## config.mk

```make
export PLATFORM = ihp-sg13g2
export DESIGN_NAME = fft8_frame_loader
export DESIGN_NICKNAME = d
export VERILOG_FILES = /design/src/rtl/fft8_frame_loader.sv
export SDC_FILE = /design/constraint.sdc
export NUM_CORES = 1
export LEC_CHECK = 0
export ABC_AREA = 1
export BUFFER_PORTS_ARGS = -buffer_cell sg13g2_buf_4
export CAP_MARGIN = 30
export CORE_MARGIN = 20
export CORE_UTILIZATION = 56
export DETAILED_ROUTE_END_ITERATION = 10
export GPL_TIMING_DRIVEN = 0
export PLACE_DENSITY = 0.81
export SLEW_MARGIN = 15
export SYNTH_ARGS = -nofsm -noshare
export SYNTH_HDL_FRONTEND = slang
export SYNTH_SLANG_ARGS = --single-unit
```

## constraint.sdc

```tcl
create_clock -name clk -period 1.3 [get_ports clk]
set_input_delay 0.065 -clock clk [delete_from_list [all_inputs] [get_ports clk]]
set_output_delay 0.065 -clock clk [all_outputs]
set_load 0.01 [all_outputs]
```

## src/rtl/fft8_frame_loader.sv

```systemverilog
// Serial-to-parallel loader for the 8-point FFT: collects eight complex samples
// into a fill buffer and copies them atomically to held output registers.
module fft8_frame_loader #(
   parameter int DW   = 5,
   parameter int HOLD = 9
) (
   input  logic          clk,
   input  logic          rst_n,
   input  logic          s_valid,
   output logic          s_ready,
   input  logic [DW-1:0] s_re,
   input  logic [DW-1:0] s_im,
   input  logic          s_last,
   output logic [DW-1:0] x_r_0,
   output logic [DW-1:0] x_r_1,
   output logic [DW-1:0] x_r_2,
   output logic [DW-1:0] x_r_3,
   output logic [DW-1:0] x_r_4,
   output logic [DW-1:0] x_r_5,
   output logic [DW-1:0] x_r_6,
   output logic [DW-1:0] x_r_7,
   output logic [DW-1:0] x_i_0,
   output logic [DW-1:0] x_i_1,
   output logic [DW-1:0] x_i_2,
   output logic [DW-1:0] x_i_3,
   output logic [DW-1:0] x_i_4,
   output logic [DW-1:0] x_i_5,
   output logic [DW-1:0] x_i_6,
   output logic [DW-1:0] x_i_7,
   output logic          frame_stb,
   output logic          err_sync,
   output logic [7:0]    frame_cnt
);

   // ST_IDLE exists only so s_ready is low during reset and rises one edge later.
   typedef enum logic [1:0] {
      ST_IDLE,
      ST_FILL,
      ST_WAIT
   } state_t;

   localparam logic [7:0] HOLD_C   = 8'(HOLD);
   localparam logic [7:0] HOLD_SAT = 8'hFF;
   localparam logic [2:0] IDX_LAST = 3'd7;

   state_t        state;
   state_t        state_nxt;
   logic [2:0]    idx;
   logic [7:0]    hold_cnt;
   logic          hold_ok;
   logic          accept;
   logic          load;
   logic          early_last;

   logic [DW-1:0] fill_re [8];
   logic [DW-1:0] fill_im [8];
   logic [DW-1:0] out_re  [8];
   logic [DW-1:0] out_im  [8];

   // hold_cnt is the number of edges elapsed since the last load, counting the coming edge.
   assign hold_ok    = (hold_cnt >= HOLD_C);
   assign early_last = accept && s_last && (idx != IDX_LAST);

   // NOTE: sequential state uses non-blocking assignments so every flop samples pre-edge values.
   always_ff @(posedge clk or negedge rst_n) begin
      if (!rst_n) begin
         state <= ST_IDLE;
      end else begin
         state <= state_nxt;
      end
   end

   // NOTE: default assignment first so no path through the case leaves state_nxt unassigned (no latch).
   always_comb begin
      state_nxt = state;
      case (state)
         ST_IDLE: state_nxt = ST_FILL;
         ST_FILL: if (accept && (idx == IDX_LAST)) state_nxt = ST_WAIT;
         ST_WAIT: if (hold_ok) state_nxt = ST_FILL;
         default: state_nxt = ST_IDLE;
      endcase
   end

   always_comb begin
      s_ready = (state == ST_FILL);
      accept  = s_ready && s_valid;
      load    = (state == ST_WAIT) && hold_ok;
   end

   always_ff @(posedge clk or negedge rst_n) begin
      if (!rst_n) begin
         idx       <= '0;
         hold_cnt  <= HOLD_SAT;
         frame_stb <= 1'b0;
         err_sync  <= 1'b0;
         frame_cnt <= '0;
      end else begin
         frame_stb <= load;
         err_sync  <= early_last;

         if (load) begin
            idx <= '0;
         end else if (accept) begin
            idx <= early_last ? 3'd0 : idx + 3'd1;
         end

         if (load) begin
            hold_cnt <= 8'd1;
         end else if (hold_cnt != HOLD_SAT) begin
            hold_cnt <= hold_cnt + 8'd1;
         end

         if (load) begin
            frame_cnt <= frame_cnt + 8'd1;
         end
      end
   end

   // NOTE: the fill buffer is left unreset on purpose; every slot is rewritten before it can be loaded.
   always_ff @(posedge clk) begin
      if (accept) begin
         fill_re[idx] <= s_re;
         fill_im[idx] <= s_im;
      end
   end

   always_ff @(posedge clk or negedge rst_n) begin
      if (!rst_n) begin
         for (int k = 0; k < 8; k++) begin
            out_re[k] <= '0;
            out_im[k] <= '0;
         end
      end else if (load) begin
         out_re <= fill_re;
         out_im <= fill_im;
      end
   end

   assign x_r_0 = out_re[0];
   assign x_r_1 = out_re[1];
   assign x_r_2 = out_re[2];
   assign x_r_3 = out_re[3];
   assign x_r_4 = out_re[4];
   assign x_r_5 = out_re[5];
   assign x_r_6 = out_re[6];
   assign x_r_7 = out_re[7];
   assign x_i_0 = out_im[0];
   assign x_i_1 = out_im[1];
   assign x_i_2 = out_im[2];
   assign x_i_3 = out_im[3];
   assign x_i_4 = out_im[4];
   assign x_i_5 = out_im[5];
   assign x_i_6 = out_im[6];
   assign x_i_7 = out_im[7];

endmodule

```

## ihp-sg13g2_excerpts/config.mk

```make
# From ihp-sg13g2/config.mk (excerpt)
# The design's config.mk overrides what is set with ?=.
export DONT_USE_CELLS += \
sg13g2_lgcp_1 \
sg13g2_sighold \
sg13g2_slgcp_1 \
sg13g2_dfrbp_2
export IO_PLACER_V ?= Metal2
export IO_PLACER_H ?= Metal3
export MIN_ROUTING_LAYER    ?= Metal2
export MAX_ROUTING_LAYER    ?= Metal5
```

## ihp-sg13g2_excerpts/tech.lef

```lef
# From ihp-sg13g2/lef/sg13g2_tech.lef (excerpt)
LAYER Metal2
  TYPE ROUTING ;
  DIRECTION VERTICAL ;
  PITCH 0.48 ;
  WIDTH 0.20 ;
END Metal2
LAYER Metal3
  TYPE ROUTING ;
  DIRECTION HORIZONTAL ;
  PITCH 0.42 ;
  WIDTH 0.20 ;
END Metal3
LAYER Metal4
  TYPE ROUTING ;
  DIRECTION VERTICAL ;
  PITCH 0.48 ;
  WIDTH 0.20 ;
END Metal4
LAYER Metal5
  TYPE ROUTING ;
  DIRECTION HORIZONTAL ;
  PITCH 0.42 ;
  WIDTH 0.20 ;
END Metal5
# From ihp-sg13g2/lef/sg13g2_stdcell.lef (excerpt)
SITE CoreSite
  CLASS CORE ;
  SIZE 0.48 BY 3.78 ;
END CoreSite
```

## ihp-sg13g2_excerpts/setRC.tcl

```tcl
# From ihp-sg13g2/setRC.tcl (excerpt)
# Resistance in kohm and capacitance in pF, per um of wire. Final timing uses extracted values instead.
set_layer_rc -layer Metal2 -resistance 2.53519E-03 -capacitance 1.69121E-04
set_layer_rc -layer Metal3 -resistance 1.54329E-03 -capacitance 1.82832E-04
set_layer_rc -layer Metal4 -resistance 6.31424E-04 -capacitance 1.66454E-04
set_layer_rc -layer Metal5 -resistance 6.84051E-04 -capacitance 8.57431E-05
set_wire_rc -signal -resistance 2.07259E-03 -capacitance 1.73072E-04
set_wire_rc -clock -resistance 2.48603E-03 -capacitance 1.44812E-04
```

## ihp-sg13g2_excerpts/cells.lib

```liberty
/* Parts of the Liberty data used for synthesis and timing (excerpt, values as in the source). It
   holds, for a selection of cell families, the type with the most instances after synthesis of run
   1. It also covers part of the worst setup path after layout of run 1. Some of that path's arcs
   have their delay table, with only the index points near the path's slews and loads. Where several
   tables fit an arc's edges, the slowest sets its delay; tables that set no delay on this path are
   left out. Everything else is left out. */
/* ihp-sg13g2/lib/sg13g2_stdcell_typ_1p20V_25C.lib */
library (sg13g2_stdcell_typ_1p20V_25C) {
  delay_model : table_lookup;
  capacitive_load_unit (1,pf);
  leakage_power_unit : "1pW";
  time_unit : "1ns";
  voltage_unit : "1V";
  input_threshold_pct_fall : 50;
  input_threshold_pct_rise : 50;
  nom_temperature : 25;
  nom_voltage : 1.2;
  output_threshold_pct_fall : 50;
  output_threshold_pct_rise : 50;
  slew_lower_threshold_pct_fall : 20;
  slew_lower_threshold_pct_rise : 20;
  slew_upper_threshold_pct_fall : 80;
  slew_upper_threshold_pct_rise : 80;
  operating_conditions (sg13g2_stdcell_typ_1p20V_25C) {
    process : 1;
    temperature : 25;
    voltage : 1.2;
  }
  lu_table_template (TIMING_DELAY_7x7ds1) {
    variable_1 : input_net_transition;
    variable_2 : total_output_net_capacitance;
  }
  cell (sg13g2_buf_2) {
    area : 9.072;
    pin (X) {
      direction : "output";
      function : "A";
      max_capacitance : 0.6;
      timing () {
        related_pin : "A";
        timing_sense : positive_unate;
        timing_type : combinational;
        cell_fall (TIMING_DELAY_7x7ds1) {
          index_1 ("0.0186, 0.0966");
          index_2 ("0.001, 0.0468");
          values ( \
            "0.0610477, 0.122568", \
            "0.0973287, 0.160149" \
          );
        }
      }
    }
    pin (A) {
      direction : "input";
      capacitance : 0.00261926;
      rise_capacitance : 0.002663;
      fall_capacitance : 0.00257552;
    }
  }
  cell (sg13g2_dfrbpq_1) {
    area : 48.9888;
    cell_leakage_power : 510.516;
    pin (Q) {
      direction : "output";
      function : "IQ";
      max_capacitance : 0.3;
    }
    pin (CLK) {
      direction : "input";
      capacitance : 0.00276968;
      rise_capacitance : 0.00296935;
      fall_capacitance : 0.00253673;
    }
    pin (D) {
      direction : "input";
      capacitance : 0.00141962;
      rise_capacitance : 0.00140953;
      fall_capacitance : 0.00142972;
    }
    pin (RESET_B) {
      direction : "input";
      capacitance : 0.00508666;
      rise_capacitance : 0.00509659;
      fall_capacitance : 0.00507838;
    }
    ff (IQ,IQN) {
      clear : "RESET_B'";
      clocked_on : "CLK";
      next_state : "D";
    }
  }
  cell (sg13g2_dfrbpq_2) {
    area : 50.8032;
    pin (Q) {
      direction : "output";
      function : "IQ";
      max_capacitance : 0.6;
      timing () {
        related_pin : "CLK";
        timing_sense : non_unate;
        timing_type : rising_edge;
        cell_rise (TIMING_DELAY_7x7ds1) {
          index_1 ("0.0186, 0.0966");
          index_2 ("0.001, 0.0468");
          values ( \
            "0.167479, 0.239245", \
            "0.205028, 0.276785" \
          );
        }
      }
    }
    pin (CLK) {
      direction : "input";
      capacitance : 0.00277906;
      rise_capacitance : 0.00297907;
      fall_capacitance : 0.00254571;
    }
    pin (D) {
      direction : "input";
      capacitance : 0.00142328;
      rise_capacitance : 0.00141333;
      fall_capacitance : 0.00143324;
    }
    pin (RESET_B) {
      direction : "input";
      capacitance : 0.00513072;
      rise_capacitance : 0.00514108;
      fall_capacitance : 0.00512209;
    }
    ff (IQ,IQN) {
      clear : "RESET_B'";
      clocked_on : "CLK";
      next_state : "D";
    }
  }
  cell (sg13g2_inv_2) {
    area : 7.2576;
    pin (Y) {
      direction : "output";
      function : "!(A)";
      max_capacitance : 0.6;
      timing () {
        related_pin : "A";
        timing_sense : negative_unate;
        timing_type : combinational;
        cell_fall (TIMING_DELAY_7x7ds1) {
          index_1 ("0.0186, 0.0966, 0.174");
          index_2 ("0.001, 0.0468");
          values ( \
            "0.0173028, 0.0716669", \
            "0.0342181, 0.117249", \
            "0.0429622, 0.15119" \
          );
        }
      }
    }
    pin (A) {
      direction : "input";
      capacitance : 0.00567488;
      rise_capacitance : 0.0057764;
      fall_capacitance : 0.00557335;
    }
  }
  cell (sg13g2_mux2_1) {
    area : 18.144;
    cell_leakage_power : 246.339;
    pin (X) {
      direction : "output";
      function : "(!S*A0)+(S*A1)";
      max_capacitance : 0.3;
    }
    pin (A0) {
      direction : "input";
      capacitance : 0.00278055;
      rise_capacitance : 0.00282301;
      fall_capacitance : 0.00273808;
    }
    pin (A1) {
      direction : "input";
      capacitance : 0.00288461;
      rise_capacitance : 0.0029269;
      fall_capacitance : 0.00284232;
    }
    pin (S) {
      direction : "input";
      capacitance : 0.00505031;
      rise_capacitance : 0.00509659;
      fall_capacitance : 0.00500403;
    }
  }
  cell (sg13g2_nand2_1) {
    area : 7.2576;
    cell_leakage_power : 81.2456;
    pin (Y) {
      direction : "output";
      function : "!(A*B)";
      max_capacitance : 0.3;
    }
    pin (A) {
      direction : "input";
      capacitance : 0.00288593;
      rise_capacitance : 0.00292764;
      fall_capacitance : 0.00284422;
    }
    pin (B) {
      direction : "input";
      capacitance : 0.00297812;
      rise_capacitance : 0.00309603;
      fall_capacitance : 0.0028602;
    }
  }
  cell (sg13g2_nand3_1) {
    area : 9.072;
    pin (Y) {
      direction : "output";
      function : "!(A*B*C)";
      max_capacitance : 0.3;
      timing () {
        related_pin : "A";
        timing_sense : negative_unate;
        timing_type : combinational;
        cell_fall (TIMING_DELAY_7x7ds1) {
          index_1 ("0.0966, 0.174, 0.3294");
          index_2 ("0.001, 0.0234, 0.039");
          values ( \
            "0.0694206, 0.217081, 0.310674", \
            "0.0856332, 0.252329, 0.347774", \
            "0.108146, 0.311207, 0.416124" \
          );
        }
      }
    }
    pin (A) {
      direction : "input";
      capacitance : 0.00287977;
      rise_capacitance : 0.00291574;
      fall_capacitance : 0.0028438;
    }
    pin (B) {
      direction : "input";
      capacitance : 0.00300949;
      rise_capacitance : 0.00311491;
      fall_capacitance : 0.00290407;
    }
    pin (C) {
      direction : "input";
      capacitance : 0.00297917;
      rise_capacitance : 0.00310025;
      fall_capacitance : 0.00285809;
    }
  }
  cell (sg13g2_nor2_2) {
    area : 10.8864;
    pin (Y) {
      direction : "output";
      function : "!(A+B)";
      max_capacitance : 0.3;
      timing () {
        related_pin : "A";
        timing_sense : negative_unate;
        timing_type : combinational;
        cell_rise (TIMING_DELAY_7x7ds1) {
          index_1 ("0.0186, 0.0966, 0.174");
          index_2 ("0.001, 0.0234, 0.039");
          values ( \
            "0.0393946, 0.106203, 0.15156", \
            "0.0627281, 0.136898, 0.183051", \
            "0.0745904, 0.16073, 0.209575" \
          );
        }
      }
    }
    pin (A) {
      direction : "input";
      capacitance : 0.00580332;
      rise_capacitance : 0.0057576;
      fall_capacitance : 0.00584904;
    }
    pin (B) {
      direction : "input";
      capacitance : 0.00560432;
      rise_capacitance : 0.00575112;
      fall_capacitance : 0.00545751;
    }
  }
  cell (sg13g2_o21ai_1) {
    area : 9.072;
    cell_leakage_power : 126.64;
    pin (Y) {
      direction : "output";
      function : "!((A1+A2)*B1)";
      max_capacitance : 0.3;
      timing () {
        related_pin : "B1";
        timing_sense : negative_unate;
        timing_type : combinational;
        when : "(!A1 * A2)";
        cell_fall (TIMING_DELAY_7x7ds1) {
          index_1 ("0.0186, 0.0966");
          index_2 ("0.001, 0.0234, 0.039");
          values ( \
            "0.0305325, 0.125421, 0.189685", \
            "0.0513187, 0.164905, 0.230136" \
          );
        }
      }
    }
    pin (A1) {
      direction : "input";
      capacitance : 0.00337155;
      rise_capacitance : 0.00346418;
      fall_capacitance : 0.00327892;
    }
    pin (A2) {
      direction : "input";
      capacitance : 0.0033406;
      rise_capacitance : 0.00352754;
      fall_capacitance : 0.00315366;
    }
    pin (B1) {
      direction : "input";
      capacitance : 0.00320963;
      rise_capacitance : 0.00329962;
      fall_capacitance : 0.00311964;
    }
  }
}
```

Use of the excerpt's cells after synthesis of run 1
Instances and area: dfrbpq_1 (count 183, area 8965.0 µm²); nand2_1 (count 104, area 754.8 µm²); o21ai_1 (count 85, area 771.1 µm²); mux2_1 (count 80, area 1451.5 µm²); nand3_1 (count 12, area 108.9 µm²); buf_2 (count 7, area 63.5 µm²); nor2_2 (count 5, area 54.4 µm²); inv_2 (count 1, area 7.3 µm²); other types (20) (count 93, area 896.3 µm²); total (count 570, area 13072.8 µm²).

Slew, load and delay along the final worst setup path of run 1
With extracted wires. A load is pins plus wire; the timer also models wire resistance, so a delay can differ from the table's value at that load.

Path kind: register to register. Clock arrival at the launching flip-flop: 0.3689 ns.

Arcs: dfrbpq_2 (pins CLK -> Q, edges rise -> rise, wire delay to the input 0.0000 ns, slew at the input 0.0278 ns, fanout 2, load 0.0135 pF, arc delay 0.1914 ns, output arrival 0.5603 ns); inv_2 (pins A -> Y, edges rise -> fall, wire delay to the input 0.0001 ns, slew at the input 0.0408 ns, fanout 2, load 0.0105 pF, arc delay 0.0350 ns, output arrival 0.5954 ns); nor2_2 (pins A -> Y, edges fall -> rise, wire delay to the input 0.0001 ns, slew at the input 0.0250 ns, fanout 3, load 0.0196 pF, arc delay 0.0971 ns, output arrival 0.6926 ns); nand2_2 (pins A -> Y, edges rise -> fall, wire delay to the input 0.0004 ns, slew at the input 0.0986 ns, fanout 3, load 0.0225 pF, arc delay 0.1058 ns, output arrival 0.7989 ns); buf_2 (pins A -> X, edges fall -> fall, wire delay to the input 0.0004 ns, slew at the input 0.0875 ns, fanout 1, load 0.0076 pF, arc delay 0.1020 ns, output arrival 0.9013 ns); nor2_2 (pins B -> Y, edges fall -> rise, wire delay to the input 0.0001 ns, slew at the input 0.0268 ns, fanout 3, load 0.0190 pF, arc delay 0.0892 ns, output arrival 0.9906 ns); nand3_1 (pins A -> Y, edges rise -> fall, wire delay to the input 0.0002 ns, slew at the input 0.0975 ns, fanout 1, load 0.0048 pF, arc delay 0.0943 ns, output arrival 1.0851 ns); buf_4 (pins A -> X, edges fall -> fall, wire delay to the input 0.0000 ns, slew at the input 0.0758 ns, fanout 2, load 0.0170 pF, arc delay 0.1010 ns, output arrival 1.1862 ns); buf_2 (pins A -> X, edges fall -> fall, wire delay to the input 0.0003 ns, slew at the input 0.0291 ns, fanout 2, load 0.0134 pF, arc delay 0.0826 ns, output arrival 1.2691 ns); buf_1 (pins A -> X, edges fall -> fall, wire delay to the input 0.0002 ns, slew at the input 0.0329 ns, fanout 2, load 0.0154 pF, arc delay 0.0941 ns, output arrival 1.3634 ns); nand2_1 (pins A -> Y, edges fall -> rise, wire delay to the input 0.0002 ns, slew at the input 0.0560 ns, fanout 1, load 0.0103 pF, arc delay 0.0637 ns, output arrival 1.4272 ns); o21ai_1 (pins B1 -> Y, edges rise -> fall, wire delay to the input 0.0002 ns, slew at the input 0.0562 ns, fanout 1, load 0.0054 pF, arc delay 0.0610 ns, output arrival 1.4884 ns).

Data arrival time: 1.4885 ns. Required time: 1.5296 ns. Setup slack: 0.0410 ns.

==> results of run 1 <==
## final timing paths
kind / startpoint / end / slack, ps / cells after the start
setup / recovery: state[0] / fill_im[34] / 40 / 11
hold / removal: s_re[4] / fill_re[24] / 70 / 3
setup reg to reg: state[0] / fill_im[34] / 40 / 11
hold reg to reg: fill_im[25] / fill_im[25] / 280 / 2
max in group asynchronous: rst_n / x_i_6[1] / 490 / 5
min in group asynchronous: rst_n / x_r_7[3] / 290 / 3
## metal layers
layer	track usage	vias to the layer above
Metal1	-	2580
Metal2	0.255	2529
Metal3	0.153	134
Metal4	0.00533	2
Metal5	0	-
## sequential cells by signal, indices dropped and copies added (netlist names), 8 cells and up
signal     cells
fill_im       40
fill_re       40
frame_cnt      8
hold_cnt       8
## stage by stage
step	instances	total power, mW	cell area [um^2]	worst slack (ps)	TNS [ps]
final	866	16.6	17300	41.1	0
after global routing	866	17.1	17300	-8.90	-16.5
after CTS	863	16.5	17200	-2.09	-2.09
after detailed placement	798	11.1	15500	-701	-25610
after global placement	753	10.8	15200	137	0
after floorplan	649	10.5	13600	271	0
## layout make-up
class                      count  area [um^2]
timing repair buffer         160         2090
clock inverter                 9         49.0
sequential                   183         8980
buffer                        26          314
tie                           80          581
fill                         834         5110
inverter                      25          143
multi-input combinational    334         3660
clock buffer                  49         1500
## synthesized netlist by cell type
master and instances:
sg13g2_nor2_1 19, sg13g2_inv_2 1, sg13g2_buf_2 7, sg13g2_a21oi_1 3, sg13g2_a21oi_2 1, sg13g2_buf_1 6
sg13g2_nand3b_1 1, sg13g2_nand2_1 104, sg13g2_nand2_2 4, sg13g2_buf_8 2, sg13g2_nor2b_1 3, sg13g2_xnor2_1 7
sg13g2_xor2_1 1, sg13g2_inv_1 23, sg13g2_nor2_2 5, sg13g2_a21o_1 1, sg13g2_tiehi 1, sg13g2_dfrbpq_1 183
sg13g2_buf_4 12, sg13g2_nand3_1 12, sg13g2_nand2b_1 1, sg13g2_nor3_2 2, sg13g2_o21ai_1 85, sg13g2_nor3_1 2
sg13g2_inv_4 1, sg13g2_nand4_1 2, sg13g2_a221oi_1 1, sg13g2_mux2_1 80
## what timing repair did
action                                  CTS  global route
setup buffers                             5             4
hold endpoints to repair                  4             0
endpoints found under the setup margin  106           104
hold buffers                              2             0
pin swaps                                 4             5
resized for setup                        29            25
## power by group through the flow
stage	registers (mW)	clock network [mW]	logic, mW
floorplan	9.57	0	0.911
global placement	9.66	0	1.18
detailed placement	9.72	0	1.33
CTS	9.68	5.45	1.41
global route	9.76	5.69	1.68
finish	9.69	5.44	1.51
## cells by family after synthesis
kind of cell | count (synthesis) | synth area share
AO/OA/AOI/OAI | 91 | 0.0643
AND/OR/NAND/NOR | 155 | 0.0934
buffers and inverters | 52 | 0.0361
flip-flops | 183 | 0.686
XOR/XNOR | 8 | 0.00888
other | 1 | 0.000555
multiplexers | 80 | 0.111
## worst min-delay path, stage by stage
cell	delay, ps
sg13g2_buf_4	60
sg13g2_inv_1	180
sg13g2_o21ai_1	100
==> report_table.html, run 1 <==
<table>
<tr><th>Metric</th><th>Value</th></tr>
<tr><th colspan="2">Drt</th></tr>
<tr><td>Detailed-route wire length per cell</td><td>31.9 um</td></tr>
<tr><td>Highest metal layer with signal wires</td><td>Metal5</td></tr>
<tr><td>Vias/cell</td><td>6.06</td></tr>
<tr><td>Initial DRC count</td><td>275</td></tr>
<tr><td>Total number of vias</td><td>5245</td></tr>
<tr><td>Routed length on Metal2</td><td>14.9 mm</td></tr>
<tr><td>Length of routed Metal4 wiring</td><td>988 um</td></tr>
<tr><td>First-pass iteration count of the detailed router</td><td>4</td></tr>
<tr><td>Routed Antenna Nets</td><td>0</td></tr>
<tr><td>Length of routed Metal3 wiring</td><td>11.7 mm</td></tr>
<tr><td>Remaining DRCs</td><td>0</td></tr>
<tr><td>Drt total wl</td><td>27.6 mm</td></tr>
<tr><th colspan="2">Power and ir drop</th></tr>
<tr><td>Portion of total power attributed to the clock network</td><td>0.327</td></tr>
<tr><td>Leakage power</td><td>475 nW</td></tr>
<tr><td>Net switching power of the design</td><td>3.13 mW</td></tr>
<tr><td>Proportion of power drawn by flip-flops and latches</td><td>0.582</td></tr>
<tr><td>Worst vdd ir</td><td>10.4 mV</td></tr>
<tr><td>Combinational Power Share</td><td>0.091</td></tr>
<tr><td>Pwr/cell area</td><td>961 mW/mm^2</td></tr>
<tr><td>Share of total power consumed by net switching</td><td>0.188</td></tr>
<tr><td>Int Power</td><td>13.5 mW</td></tr>
<tr><th colspan="2">STA</th></tr>
<tr><td>Number of pins exceeding their max-slew limit in the final report</td><td>0</td></tr>
<tr><td>Worst-case headroom to the max-slew limit</td><td>0.858</td></tr>
<tr><td>Number of hold violations in the final report</td><td>0</td></tr>
<tr><td>Post-route minimum period</td><td>1260 ps</td></tr>
<tr><td>Number of setup violations in the final report</td><td>0</td></tr>
<tr><td>Clk_skew</td><td>10.6 ps</td></tr>
<tr><td>Highest clock rate</td><td>794 MHz</td></tr>
<tr><td>Post-route fraction of the period consumed by the critical path</td><td>0.968</td></tr>
<tr><td>Pins over their fanout limit</td><td>1</td></tr>
<tr><td>Smallest hold slack</td><td>73.4 ps</td></tr>
<tr><td>Slew at the pin closest to its max-slew limit</td><td>355 ps</td></tr>
<tr><th colspan="2">Floorplan</th></tr>
<tr><td>Tap cell count</td><td>0</td></tr>
<tr><td>Die X</td><td>193 um</td></tr>
<tr><td>Number of placement rows</td><td>39</td></tr>
<tr><td>I/O pins</td><td>105</td></tr>
<tr><td>Die span in y</td><td>193 um</td></tr>
<tr><td>Effective utilization at floorplan</td><td>0.583</td></tr>
<tr><td>Total core area</td><td>0.0224 mm^2</td></tr>
<tr><td>Die Footprint</td><td>0.0372 mm^2</td></tr>
<tr><th colspan="2">Run status</th></tr>
<tr><td>Status</td><td>finished with violations</td></tr>
<tr><td>Violated checks</td><td>max-fanout violations</td></tr>
<tr><th colspan="2">Setup path</th></tr>
<tr><td>List of cells traversed by the critical path</td><td>inv_2 -&gt; nor2_2 -&gt; nand2_2 -&gt; buf_2 -&gt; nor2_2 -&gt; nand3_1 -&gt; buf_4 -&gt; buf_2 -&gt; buf_1 -&gt; nand2_1 -&gt; o21ai_1</td></tr>
<tr><td>Nature of the critical path endpoint</td><td>register</td></tr>
<tr><td>Slowest CP cell</td><td>sg13g2_dfrbpq_2</td></tr>
<tr><td>Critical path data arrival time</td><td>1490 ps</td></tr>
<tr><td>CP top delay family</td><td>simple AND/OR/NAND/NOR gates</td></tr>
<tr><td>Crit path required time</td><td>1530 ps</td></tr>
<tr><td>Buffers and inverters on the worst path</td><td>5</td></tr>
<tr><td>Worst Path Max Fanout</td><td>3</td></tr>
<tr><td>Path type of the worst setup path</td><td>reg -&gt; reg</td></tr>
<tr><td>Startpoint type of the worst setup path</td><td>register</td></tr>
<tr><td>Maximum cell stage delay along the critical path</td><td>190 ps</td></tr>
<tr><th colspan="2">Logic synthesis</th></tr>
<tr><td>Cell area after synthesis</td><td>0.0131 mm^2</td></tr>
<tr><td>Post-synth top area share</td><td>0.686</td></tr>
<tr><td>Sequential fraction of the synthesis area</td><td>0.686</td></tr>
<tr><td>Count of mapped cells out of synthesis</td><td>570</td></tr>
<tr><td>Flip-flop and latch count after synthesis</td><td>183</td></tr>
<tr><td>Synth unique cells</td><td>28</td></tr>
<tr><td>Top post-synthesis cells by area</td><td>sg13g2_dfrbpq_1 (69%), sg13g2_mux2_1 (11%), sg13g2_o21ai_1 (5.9%), sg13g2_nand2_1 (5.8%), sg13g2_buf_4 (1.3%)</td></tr>
<tr><td>Mean instance size in the synthesized netlist</td><td>22.9 um^2</td></tr>
<tr><td>Number of warnings issued by yosys</td><td>1</td></tr>
<tr><td>Largest area contributor in the synthesized netlist</td><td>sg13g2_dfrbpq_1</td></tr>
<tr><th colspan="2">Place</th></tr>
<tr><td>Detailed Place HPWL</td><td>19.8 mm</td></tr>
<tr><td>Port Buffer Count</td><td>104</td></tr>
<tr><td>RePlAce Congestion</td><td>0.510</td></tr>
<tr><th colspan="2">Global route</th></tr>
<tr><td>Total routing usage reported by global routing</td><td>0.100</td></tr>
<tr><td>Number of antenna violations at the first check in global routing</td><td>0</td></tr>
<tr><td>Vias in the first global route</td><td>5404</td></tr>
<tr><td>Global-route wire length before repair</td><td>41.2 mm</td></tr>
<tr><td>Maximum number of pins on one net before global-route repair</td><td>17</td></tr>
<tr><td>Remaining Overflow, GRT</td><td>0</td></tr>
<tr><th colspan="2">Clock network</th></tr>
<tr><td>Clock network latency to the later pin of the worst-skew pair</td><td>370 ps</td></tr>
<tr><td>Number of H-tree levels</td><td>5</td></tr>
<tr><td>Num Clock Sinks</td><td>183</td></tr>
<tr><td>Maximum number of buffers from clock root to sink</td><td>3</td></tr>
<tr><td>Clock root buffer master</td><td>sg13g2_buf_8</td></tr>
<tr><td>Number of buffers inserted during clock tree synthesis</td><td>49</td></tr>
<tr><td>CTS tree</td><td>built</td></tr>
<tr><td>Clock slew at the register clock pins of the worst setup and hold paths</td><td>30 ps</td></tr>
<tr><th colspan="2">Cells and area</th></tr>
<tr><td>Signed area change from the synthesized netlist to the final layout</td><td>32.5%</td></tr>
<tr><td>Leading cell types in the layout, fill and taps excluded</td><td>sg13g2_dfrbpq_1 (176), sg13g2_buf_4 (123), sg13g2_nand2_1 (97)</td></tr>
<tr><td>Number of nets in the layout</td><td>873</td></tr>
<tr><td>Antenna cell count</td><td>0</td></tr>
<tr><td>Layout cell share with drive strength beyond 1</td><td>0.263</td></tr>
<tr><td>Most common cell after layout, fill and taps aside</td><td>sg13g2_dfrbpq_1</td></tr>
<tr><td>Share of the core filled with cells in the final layout</td><td>0.772</td></tr>
<tr><th colspan="2">Worst hold path</th></tr>
<tr><td>Class of the tightest hold or removal check</td><td>in -&gt; reg</td></tr>
<tr><th colspan="2">Job</th></tr>
<tr><td>Max cap viols</td><td>0</td></tr>
</table>
Note: power is estimated with default switching activity, not from simulation.
==> inputs of run 2 (changes only) <==
CORE_MARGIN = default   (was 20)
==> report_table.html, run 2 (synthesis gave the netlist of run 1 again) <==
<table>
<tr><th>Metric</th><th>Value</th></tr>
<tr><th colspan="2">Setup path</th></tr>
<tr><td>Worst Path Max Fanout</td><td>8</td></tr>
<tr><td>Nature of the critical path endpoint</td><td>register</td></tr>
<tr><td>Cell type with the highest occurrence count on the critical path</td><td>sg13g2_nand2_2</td></tr>
<tr><td>CP top delay family</td><td>buffers and inverters</td></tr>
<tr><td>Source of the critical timing path</td><td>hold_cnt[0]</td></tr>
<tr><td>Slowest CP cell</td><td>sg13g2_buf_1</td></tr>
<tr><td>Critical path data arrival time</td><td>1500 ps</td></tr>
<tr><td>Maximum cell stage delay along the critical path</td><td>250 ps</td></tr>
<tr><td>Reg-to-reg startpoint</td><td>hold_cnt[0]</td></tr>
<tr><td>Startpoint type of the worst setup path</td><td>register</td></tr>
<tr><td>Buffers and inverters on the worst path</td><td>3</td></tr>
<tr><td>Path type of the worst setup path</td><td>reg -&gt; reg</td></tr>
<tr><td>List of cells traversed by the critical path</td><td>nand3_1 -&gt; nand2_2 -&gt; nand2_2 -&gt; nand2_2 -&gt; buf_8 -&gt; buf_4 -&gt; buf_1 -&gt; mux2_1</td></tr>
<tr><td>Crit path required time</td><td>1550 ps</td></tr>
<tr><th colspan="2">Drt</th></tr>
<tr><td>Routed length on Metal2</td><td>14.4 mm</td></tr>
<tr><td>Total number of vias</td><td>5146</td></tr>
<tr><td>Routed Antenna Nets</td><td>0</td></tr>
<tr><td>Highest metal layer with signal wires</td><td>Metal5</td></tr>
<tr><td>Initial DRC count</td><td>314</td></tr>
<tr><td>Drt total wl</td><td>26.6 mm</td></tr>
<tr><td>Length of routed Metal4 wiring</td><td>1.26 mm</td></tr>
<tr><td>Detailed-route wire length per cell</td><td>30.4 um</td></tr>
<tr><td>Remaining DRCs</td><td>0</td></tr>
<tr><td>Length of routed Metal3 wiring</td><td>10.9 mm</td></tr>
<tr><td>Vias/cell</td><td>5.90</td></tr>
<tr><td>First-pass iteration count of the detailed router</td><td>4</td></tr>
<tr><th colspan="2">Global route</th></tr>
<tr><td>Maximum number of pins on one net before global-route repair</td><td>17</td></tr>
<tr><td>Total routing usage reported by global routing</td><td>0.101</td></tr>
<tr><td>Vias in the first global route</td><td>5326</td></tr>
<tr><td>Number of antenna violations at the first check in global routing</td><td>0</td></tr>
<tr><td>Remaining Overflow, GRT</td><td>0</td></tr>
<tr><td>Global-route wire length before repair</td><td>40.4 mm</td></tr>
<tr><th colspan="2">Place</th></tr>
<tr><td>Total instance count after detailed placement</td><td>799</td></tr>
<tr><td>Detailed Place HPWL</td><td>18.4 mm</td></tr>
<tr><td>Worst setup timing slack at the placement stage</td><td>-697 ps</td></tr>
<tr><td>Port Buffer Count</td><td>104</td></tr>
<tr><td>Placed cell area</td><td>0.0155 mm^2</td></tr>
<tr><td>RePlAce Congestion</td><td>0.505</td></tr>
<tr><th colspan="2">STA</th></tr>
<tr><td>Highest clock rate</td><td>798 MHz</td></tr>
<tr><td>Post-route minimum period</td><td>1250 ps</td></tr>
<tr><td>Number of setup violations in the final report</td><td>0</td></tr>
<tr><td>Post-route fraction of the period consumed by the critical path</td><td>0.964</td></tr>
<tr><td>Pins over their fanout limit</td><td>1</td></tr>
<tr><td>Slew at the pin closest to its max-slew limit</td><td>339 ps</td></tr>
<tr><td>Number of pins exceeding their max-slew limit in the final report</td><td>0</td></tr>
<tr><td>Number of hold violations in the final report</td><td>0</td></tr>
<tr><td>Clk_skew</td><td>15.6 ps</td></tr>
<tr><td>Worst-case headroom to the max-slew limit</td><td>0.865</td></tr>
<tr><td>Post-route worst setup slack</td><td>46.6 ps</td></tr>
<tr><th colspan="2">Worst hold path</th></tr>
<tr><td>Class of the tightest hold or removal check</td><td>in -&gt; reg</td></tr>
<tr><td>Startpoint of the lowest-slack hold path</td><td>s_re[4]</td></tr>
<tr><th colspan="2">Clock network</th></tr>
<tr><td>Num Clock Sinks</td><td>183</td></tr>
<tr><td>Maximum number of buffers from clock root to sink</td><td>3</td></tr>
<tr><td>CTS tree</td><td>built</td></tr>
<tr><td>Number of buffers inserted during clock tree synthesis</td><td>49</td></tr>
<tr><td>Clock root buffer master</td><td>sg13g2_buf_8</td></tr>
<tr><td>Clock network latency to the later pin of the worst-skew pair</td><td>380 ps</td></tr>
<tr><td>Number of H-tree levels</td><td>5</td></tr>
<tr><td>Clock slew at the register clock pins of the worst setup and hold paths</td><td>30 ps</td></tr>
<tr><th colspan="2">Job</th></tr>
<tr><td>Max cap viols</td><td>0</td></tr>
<tr><th colspan="2">Cells and area</th></tr>
<tr><td>Final non-filler cell area</td><td>0.0174 mm^2</td></tr>
<tr><td>Signed area change from the synthesized netlist to the final layout</td><td>32.8%</td></tr>
<tr><td>Area of combinational cells with multiple inputs</td><td>0.00365 mm^2</td></tr>
<tr><td>Leading cell types in the layout, fill and taps excluded</td><td>sg13g2_dfrbpq_1 (177), sg13g2_buf_4 (117), sg13g2_nand2_1 (97)</td></tr>
<tr><td>Final instance count without filler cells</td><td>872</td></tr>
<tr><td>Footprint of the flip-flops and latches</td><td>0.00898 mm^2</td></tr>
<tr><td>Layout cell share with drive strength beyond 1</td><td>0.250</td></tr>
<tr><td>Antenna cell count</td><td>0</td></tr>
<tr><td>Share of the core filled with cells in the final layout</td><td>0.755</td></tr>
<tr><td>Most common cell after layout, fill and taps aside</td><td>sg13g2_dfrbpq_1</td></tr>
<tr><td>Number of nets in the layout</td><td>879</td></tr>
<tr><td>Fill cells</td><td>843</td></tr>
<tr><td>Largest registers ranked by flip-flop count</td><td>fill_im (40), fill_re (40)</td></tr>
<tr><th colspan="2">Run status</th></tr>
<tr><td>Status</td><td>finished with violations</td></tr>
<tr><td>Violated checks</td><td>max-fanout violations</td></tr>
<tr><th colspan="2">Floorplan</th></tr>
<tr><td>Total core area</td><td>0.0230 mm^2</td></tr>
<tr><td>Number of placement rows</td><td>40</td></tr>
<tr><td>Die span in y</td><td>188 um</td></tr>
<tr><td>Die X</td><td>188 um</td></tr>
<tr><td>Die Footprint</td><td>0.0353 mm^2</td></tr>
<tr><td>I/O pins</td><td>105</td></tr>
<tr><td>Effective utilization at floorplan</td><td>0.568</td></tr>
<tr><td>Tap cell count</td><td>0</td></tr>
<tr><th colspan="2">Power and ir drop</th></tr>
<tr><td>Portion of total power attributed to the clock network</td><td>0.329</td></tr>
<tr><td>Net switching power of the design</td><td>3.09 mW</td></tr>
<tr><td>Combinational Power Share</td><td>0.088</td></tr>
<tr><td>Leakage power</td><td>516 nW</td></tr>
<tr><td>Pwr/cell area</td><td>955 mW/mm^2</td></tr>
<tr><td>Int Power</td><td>13.5 mW</td></tr>
<tr><td>Share of total power consumed by net switching</td><td>0.186</td></tr>
<tr><td>Worst vdd ir</td><td>15.0 mV</td></tr>
<tr><td>Proportion of power drawn by flip-flops and latches</td><td>0.584</td></tr>
</table>
==> run 2: changes by cell type in the layout (fill, tap and decap cells not counted) <==
| cell | previous run | this run |
|---|---|---|
| sg13g2_nor2_1 | 18 | 19 |
| sg13g2_buf_2 | 22 | 19 |
| sg13g2_dfrbpq_1 | 176 | 177 |
| sg13g2_buf_16 | 17 | 19 |
| sg13g2_buf_1 | 34 | 48 |
| sg13g2_dfrbpq_2 | 7 | 6 |
| sg13g2_nor2_2 | 6 | 5 |
| sg13g2_buf_8 | 37 | 36 |
| sg13g2_buf_4 | 123 | 117 |
==> run 2: layer usage <==
metal	track usage	vias to the layer above
Metal1	-	2585
Metal2	0.272	2414
Metal3	0.146	144
Metal4	0.00201	3
Metal5	0	-
==> run 2: worst register-to-register path, delay by kind of cell (launching register included) <==
family,cells,stage delay (ps)
buffers and inverters,3,420
flip-flops,1,200
multiplexers,1,220
AND/OR/NAND/NOR,4,270
==> run 2: path summary, 6_finish.rpt <==
kind | end | slack (ps) | depth (start not counted)
worst min register to register | fill_re[30] | 290 | 2
max in group asynchronous | hold_cnt[7] | 520 | 5
worst max register to register | x_i_7[1] | 50 | 8
min in group asynchronous | x_r_7[3] | 240 | 3
worst max-delay path | x_i_7[1] | 50 | 8
worst min-delay path | fill_re[29] | 70 | 3
==> run 2: through the flow <==
stage | setup TNS (ps) | hold slack (ps) | power, mW
4_1_cts | 0 | 77.7 | 16.5
3_5_place_dp | -26760 | 246 | 11.0
5_1_grt | -299 | 85.7 | 17.1
2_1_floorplan | 0 | 148 | 10.5
6_report | 0 | 74.3 | 16.6
3_3_place_gp | 0 | 237 | 10.8
==> run 2: cell type report <==
cell class,instances,area share
sequential,183,0.517
multi-input combinational,334,0.210
timing repair buffer,165,0.122
clock buffer,49,0.0866
tie,80,0.0334
buffer,27,0.0194
inverter,25,0.00825
clock inverter,9,0.00282
==> run 2: repair_timing <==
item	in CTS	in global routing
pin swaps	3	6
setup endpoints to repair	103	101
hold buffers	2	0
gates resized for setup	26	16
setup buffers	2	11
endpoints found under the hold margin	4	0
==> run 2: power by group through the flow <==
stage          logic (mW)  clock network [mW]  registers (mW)
2_1_floorplan       0.911                   0            9.57
3_3_place_gp         1.18                   0            9.66
3_5_place_dp         1.32                   0            9.70
4_1_cts              1.38                5.46            9.67
5_1_grt              1.64                5.70            9.74
6_report             1.46                5.45            9.68
==> inputs of run 3 (changes only) <==
clock period = 1.55 ns   (was 1.3 ns; I/O delays follow)
==> report_table.html, run 3 (synthesis gave the netlist of run 1 again) <==
<table>
<tr><th>Metric</th><th>Value</th></tr>
<tr><th colspan="2">STA</th></tr>
<tr><td>Pins over their fanout limit</td><td>1</td></tr>
<tr><td>Number of setup violations in the final report</td><td>0</td></tr>
<tr><td>Post-route fraction of the period consumed by the critical path</td><td>0.918</td></tr>
<tr><td>Number of hold violations in the final report</td><td>0</td></tr>
<tr><td>Highest clock rate</td><td>703 MHz</td></tr>
<tr><td>Unrepaired setup endpoints after global routing</td><td>no</td></tr>
<tr><td>Post-route worst setup slack</td><td>127 ps</td></tr>
<tr><td>Number of pins exceeding their max-slew limit in the final report</td><td>0</td></tr>
<tr><td>Worst-case headroom to the max-slew limit</td><td>0.865</td></tr>
<tr><td>Slew at the pin closest to its max-slew limit</td><td>338 ps</td></tr>
<tr><td>Clk_skew</td><td>4.00 ps</td></tr>
<tr><td>Post-route minimum period</td><td>1420 ps</td></tr>
<tr><th colspan="2">Floorplan</th></tr>
<tr><td>Die span in y</td><td>188 um</td></tr>
<tr><td>Effective utilization at floorplan</td><td>0.568</td></tr>
<tr><td>Die X</td><td>188 um</td></tr>
<tr><td>Total core area</td><td>0.0230 mm^2</td></tr>
<tr><td>I/O pins</td><td>105</td></tr>
<tr><td>Number of placement rows</td><td>40</td></tr>
<tr><td>Die Footprint</td><td>0.0353 mm^2</td></tr>
<tr><td>Tap cell count</td><td>0</td></tr>
<tr><th colspan="2">Setup path</th></tr>
<tr><td>Critical path data arrival time</td><td>1670 ps</td></tr>
<tr><td>Path type of the worst setup path</td><td>reg -&gt; reg</td></tr>
<tr><td>Crit path required time</td><td>1800 ps</td></tr>
<tr><td>Worst Path Max Fanout</td><td>8</td></tr>
<tr><td>Startpoint type of the worst setup path</td><td>register</td></tr>
<tr><td>Nature of the critical path endpoint</td><td>register</td></tr>
<tr><th colspan="2">Cells and area</th></tr>
<tr><td>Largest registers ranked by flip-flop count</td><td>fill_im (40), fill_re (40)</td></tr>
<tr><td>Fill cells</td><td>869</td></tr>
<tr><td>Number of nets in the layout</td><td>866</td></tr>
<tr><td>Leading cell types in the layout, fill and taps excluded</td><td>sg13g2_dfrbpq_1 (181), sg13g2_buf_4 (118), sg13g2_nand2_1 (103)</td></tr>
<tr><td>Antenna cell count</td><td>0</td></tr>
<tr><td>Share of the core filled with cells in the final layout</td><td>0.744</td></tr>
<tr><td>Most common cell after layout, fill and taps aside</td><td>sg13g2_dfrbpq_1</td></tr>
<tr><td>Layout cell share with drive strength beyond 1</td><td>0.228</td></tr>
<tr><td>Signed area change from the synthesized netlist to the final layout</td><td>30.9%</td></tr>
<tr><th colspan="2">Clock network</th></tr>
<tr><td>Clock slew at the register clock pins of the worst setup and hold paths</td><td>30 ps</td></tr>
<tr><td>Maximum number of buffers from clock root to sink</td><td>3</td></tr>
<tr><td>CTS tree</td><td>built</td></tr>
<tr><td>Clock root buffer master</td><td>sg13g2_buf_8</td></tr>
<tr><td>Num Clock Sinks</td><td>183</td></tr>
<tr><td>Clock network latency to the later pin of the worst-skew pair</td><td>370 ps</td></tr>
<tr><td>Number of buffers inserted during clock tree synthesis</td><td>49</td></tr>
<tr><td>Post-CTS setup-driven buffer insertion count</td><td>0</td></tr>
<tr><td>Number of H-tree levels</td><td>5</td></tr>
<tr><th colspan="2">Power and ir drop</th></tr>
<tr><td>Proportion of power drawn by flip-flops and latches</td><td>0.586</td></tr>
<tr><td>Leakage power</td><td>525 nW</td></tr>
<tr><td>Combinational Power Share</td><td>0.084</td></tr>
<tr><td>Worst vdd ir</td><td>14.9 mV</td></tr>
<tr><td>Portion of total power attributed to the clock network</td><td>0.330</td></tr>
<tr><td>Share of total power consumed by net switching</td><td>0.185</td></tr>
<tr><td>Net switching power of the design</td><td>2.56 mW</td></tr>
<tr><td>Pwr/cell area</td><td>809 mW/mm^2</td></tr>
<tr><td>Int Power</td><td>11.3 mW</td></tr>
<tr><th colspan="2">Place</th></tr>
<tr><td>Detailed Place HPWL</td><td>18.4 mm</td></tr>
<tr><td>Worst setup timing slack at the placement stage</td><td>-447 ps</td></tr>
<tr><td>Port Buffer Count</td><td>104</td></tr>
<tr><td>RePlAce Congestion</td><td>0.505</td></tr>
<tr><th colspan="2">Global route</th></tr>
<tr><td>Total routing usage reported by global routing</td><td>0.101</td></tr>
<tr><td>Metal3 Use GR</td><td>0.146</td></tr>
<tr><td>Global-route wire length before repair</td><td>40.1 mm</td></tr>
<tr><td>Number of antenna violations at the first check in global routing</td><td>0</td></tr>
<tr><td>Maximum number of pins on one net before global-route repair</td><td>17</td></tr>
<tr><td>Busiest layer in global routing</td><td>Metal2</td></tr>
<tr><td>Vias in the first global route</td><td>5305</td></tr>
<tr><td>Remaining Overflow, GRT</td><td>0</td></tr>
<tr><td>GRT Metal4 Usage</td><td>0.00201</td></tr>
<tr><td>Metal2 track demand over resource in global routing</td><td>0.270</td></tr>
<tr><th colspan="2">Run status</th></tr>
<tr><td>Status</td><td>finished with violations</td></tr>
<tr><td>Violated checks</td><td>max-fanout violations</td></tr>
<tr><th colspan="2">Drt</th></tr>
<tr><td>Vias/cell</td><td>5.93</td></tr>
<tr><td>Total number of vias</td><td>5096</td></tr>
<tr><td>Detailed-route wire length per cell</td><td>30.5 um</td></tr>
<tr><td>Remaining DRCs</td><td>0</td></tr>
<tr><td>First-pass iteration count of the detailed router</td><td>4</td></tr>
<tr><td>Initial DRC count</td><td>284</td></tr>
<tr><td>Drt total wl</td><td>26.2 mm</td></tr>
<tr><td>Routed Antenna Nets</td><td>0</td></tr>
<tr><th colspan="2">Job</th></tr>
<tr><td>Max cap viols</td><td>0</td></tr>
<tr><th colspan="2">Worst hold path</th></tr>
<tr><td>Class of the tightest hold or removal check</td><td>in -&gt; reg</td></tr>
</table>
==> run 3: cell count changes in the layout (fill, tap and decap cells not counted) <==
cell / delta
sg13g2_buf_4: +1
sg13g2_buf_2: -10
sg13g2_buf_16: -3
sg13g2_nand2_2: -6
sg13g2_nand2_1: +6
sg13g2_buf_1: -1
sg13g2_dfrbpq_1: +4
sg13g2_dfrbpq_2: -4
==> run 3: power groups by stage <==
stage               Sequential [mW]  Combinational (mW)  Clock, mW
finish                         8.11                1.16       4.57
floorplan                      8.03               0.764          0
CTS                            8.10                1.15       4.58
detailed placement             8.14                1.11          0
global placement               8.10               0.988          0
global route                   8.17                1.30       4.78
==> run 3: what timing repair did <==
item	4_1_cts	5_1_grt
resized for setup	8	4
gates cloned	0	0
endpoints found under the hold margin	4	0
setup endpoints to repair	65	39
hold buffers	2	0
==> run 3: metrics by stage <==
| step | TNS, ps | cells | instance area [um^2] | power, mW | hold slack [ps] |
|---|---|---|---|---|---|
| floorplan | 0 | 649 | 13600 | 8.79 | 161 |
| global placement | 0 | 753 | 15200 | 9.09 | 249 |
| detailed placement | -9570 | 799 | 15500 | 9.25 | 259 |
| CTS | 0 | 859 | 17100 | 13.8 | 90.2 |
| global route | 0 | 859 | 17100 | 14.3 | 98.9 |
| finish | 0 | 859 | 17100 | 13.8 | 109 |
==> run 3: critical path: stages (launching register included) <==
cell	delay [ps]
sg13g2_dfrbpq_1	210
sg13g2_nand2_1	80
sg13g2_nor2_2	90
sg13g2_nand2_2	80
sg13g2_nand2_1	50
sg13g2_buf_4	100
sg13g2_buf_8	90
sg13g2_buf_8	80
sg13g2_buf_4	130
sg13g2_buf_8	100
sg13g2_buf_4	120
sg13g2_mux2_1	170
==> run 3: routing by layer <==
metal / part of all wire / vias to the layer above / wire [um]
Metal5: 0 / - / 0
Metal4: 0.036 / 0 / 956
Metal3: 0.41 / 113 / 10800
Metal2: 0.55 / 2422 / 14500
Metal1: - / 2561 / -
==> run 3: final timing paths <==
| check | to | slack, ps | depth (start not counted) | start |
|---|---|---|---|---|
| worst max register to register | x_i_5[2] | 130 | 11 | hold_cnt[5] |
| worst min register to register | fill_im[15] | 290 | 2 | fill_im[15] |
| min in group asynchronous | x_r_7[3] | 240 | 3 | rst_n |
| worst min-delay path | fill_im[29] | 110 | 3 | s_im[4] |
| worst max-delay path | x_i_5[2] | 130 | 11 | hold_cnt[5] |
| max in group asynchronous | x_i_5[1] | 770 | 5 | rst_n |
==> run 3: layout make-up <==
type | instances | area [um^2] | share of cell area
flip-flops and latches | 183 | 8970 | 0.524
multi-input cells | 334 | 3630 | 0.212
repair buffers | 152 | 1910 | 0.112
clock buffers | 49 | 1500 | 0.0879
tie cells | 80 | 581 | 0.0339
plain buffers | 27 | 328 | 0.0192
inverters | 25 | 143 | 0.00837
clock inverters | 9 | 49.0 | 0.00286
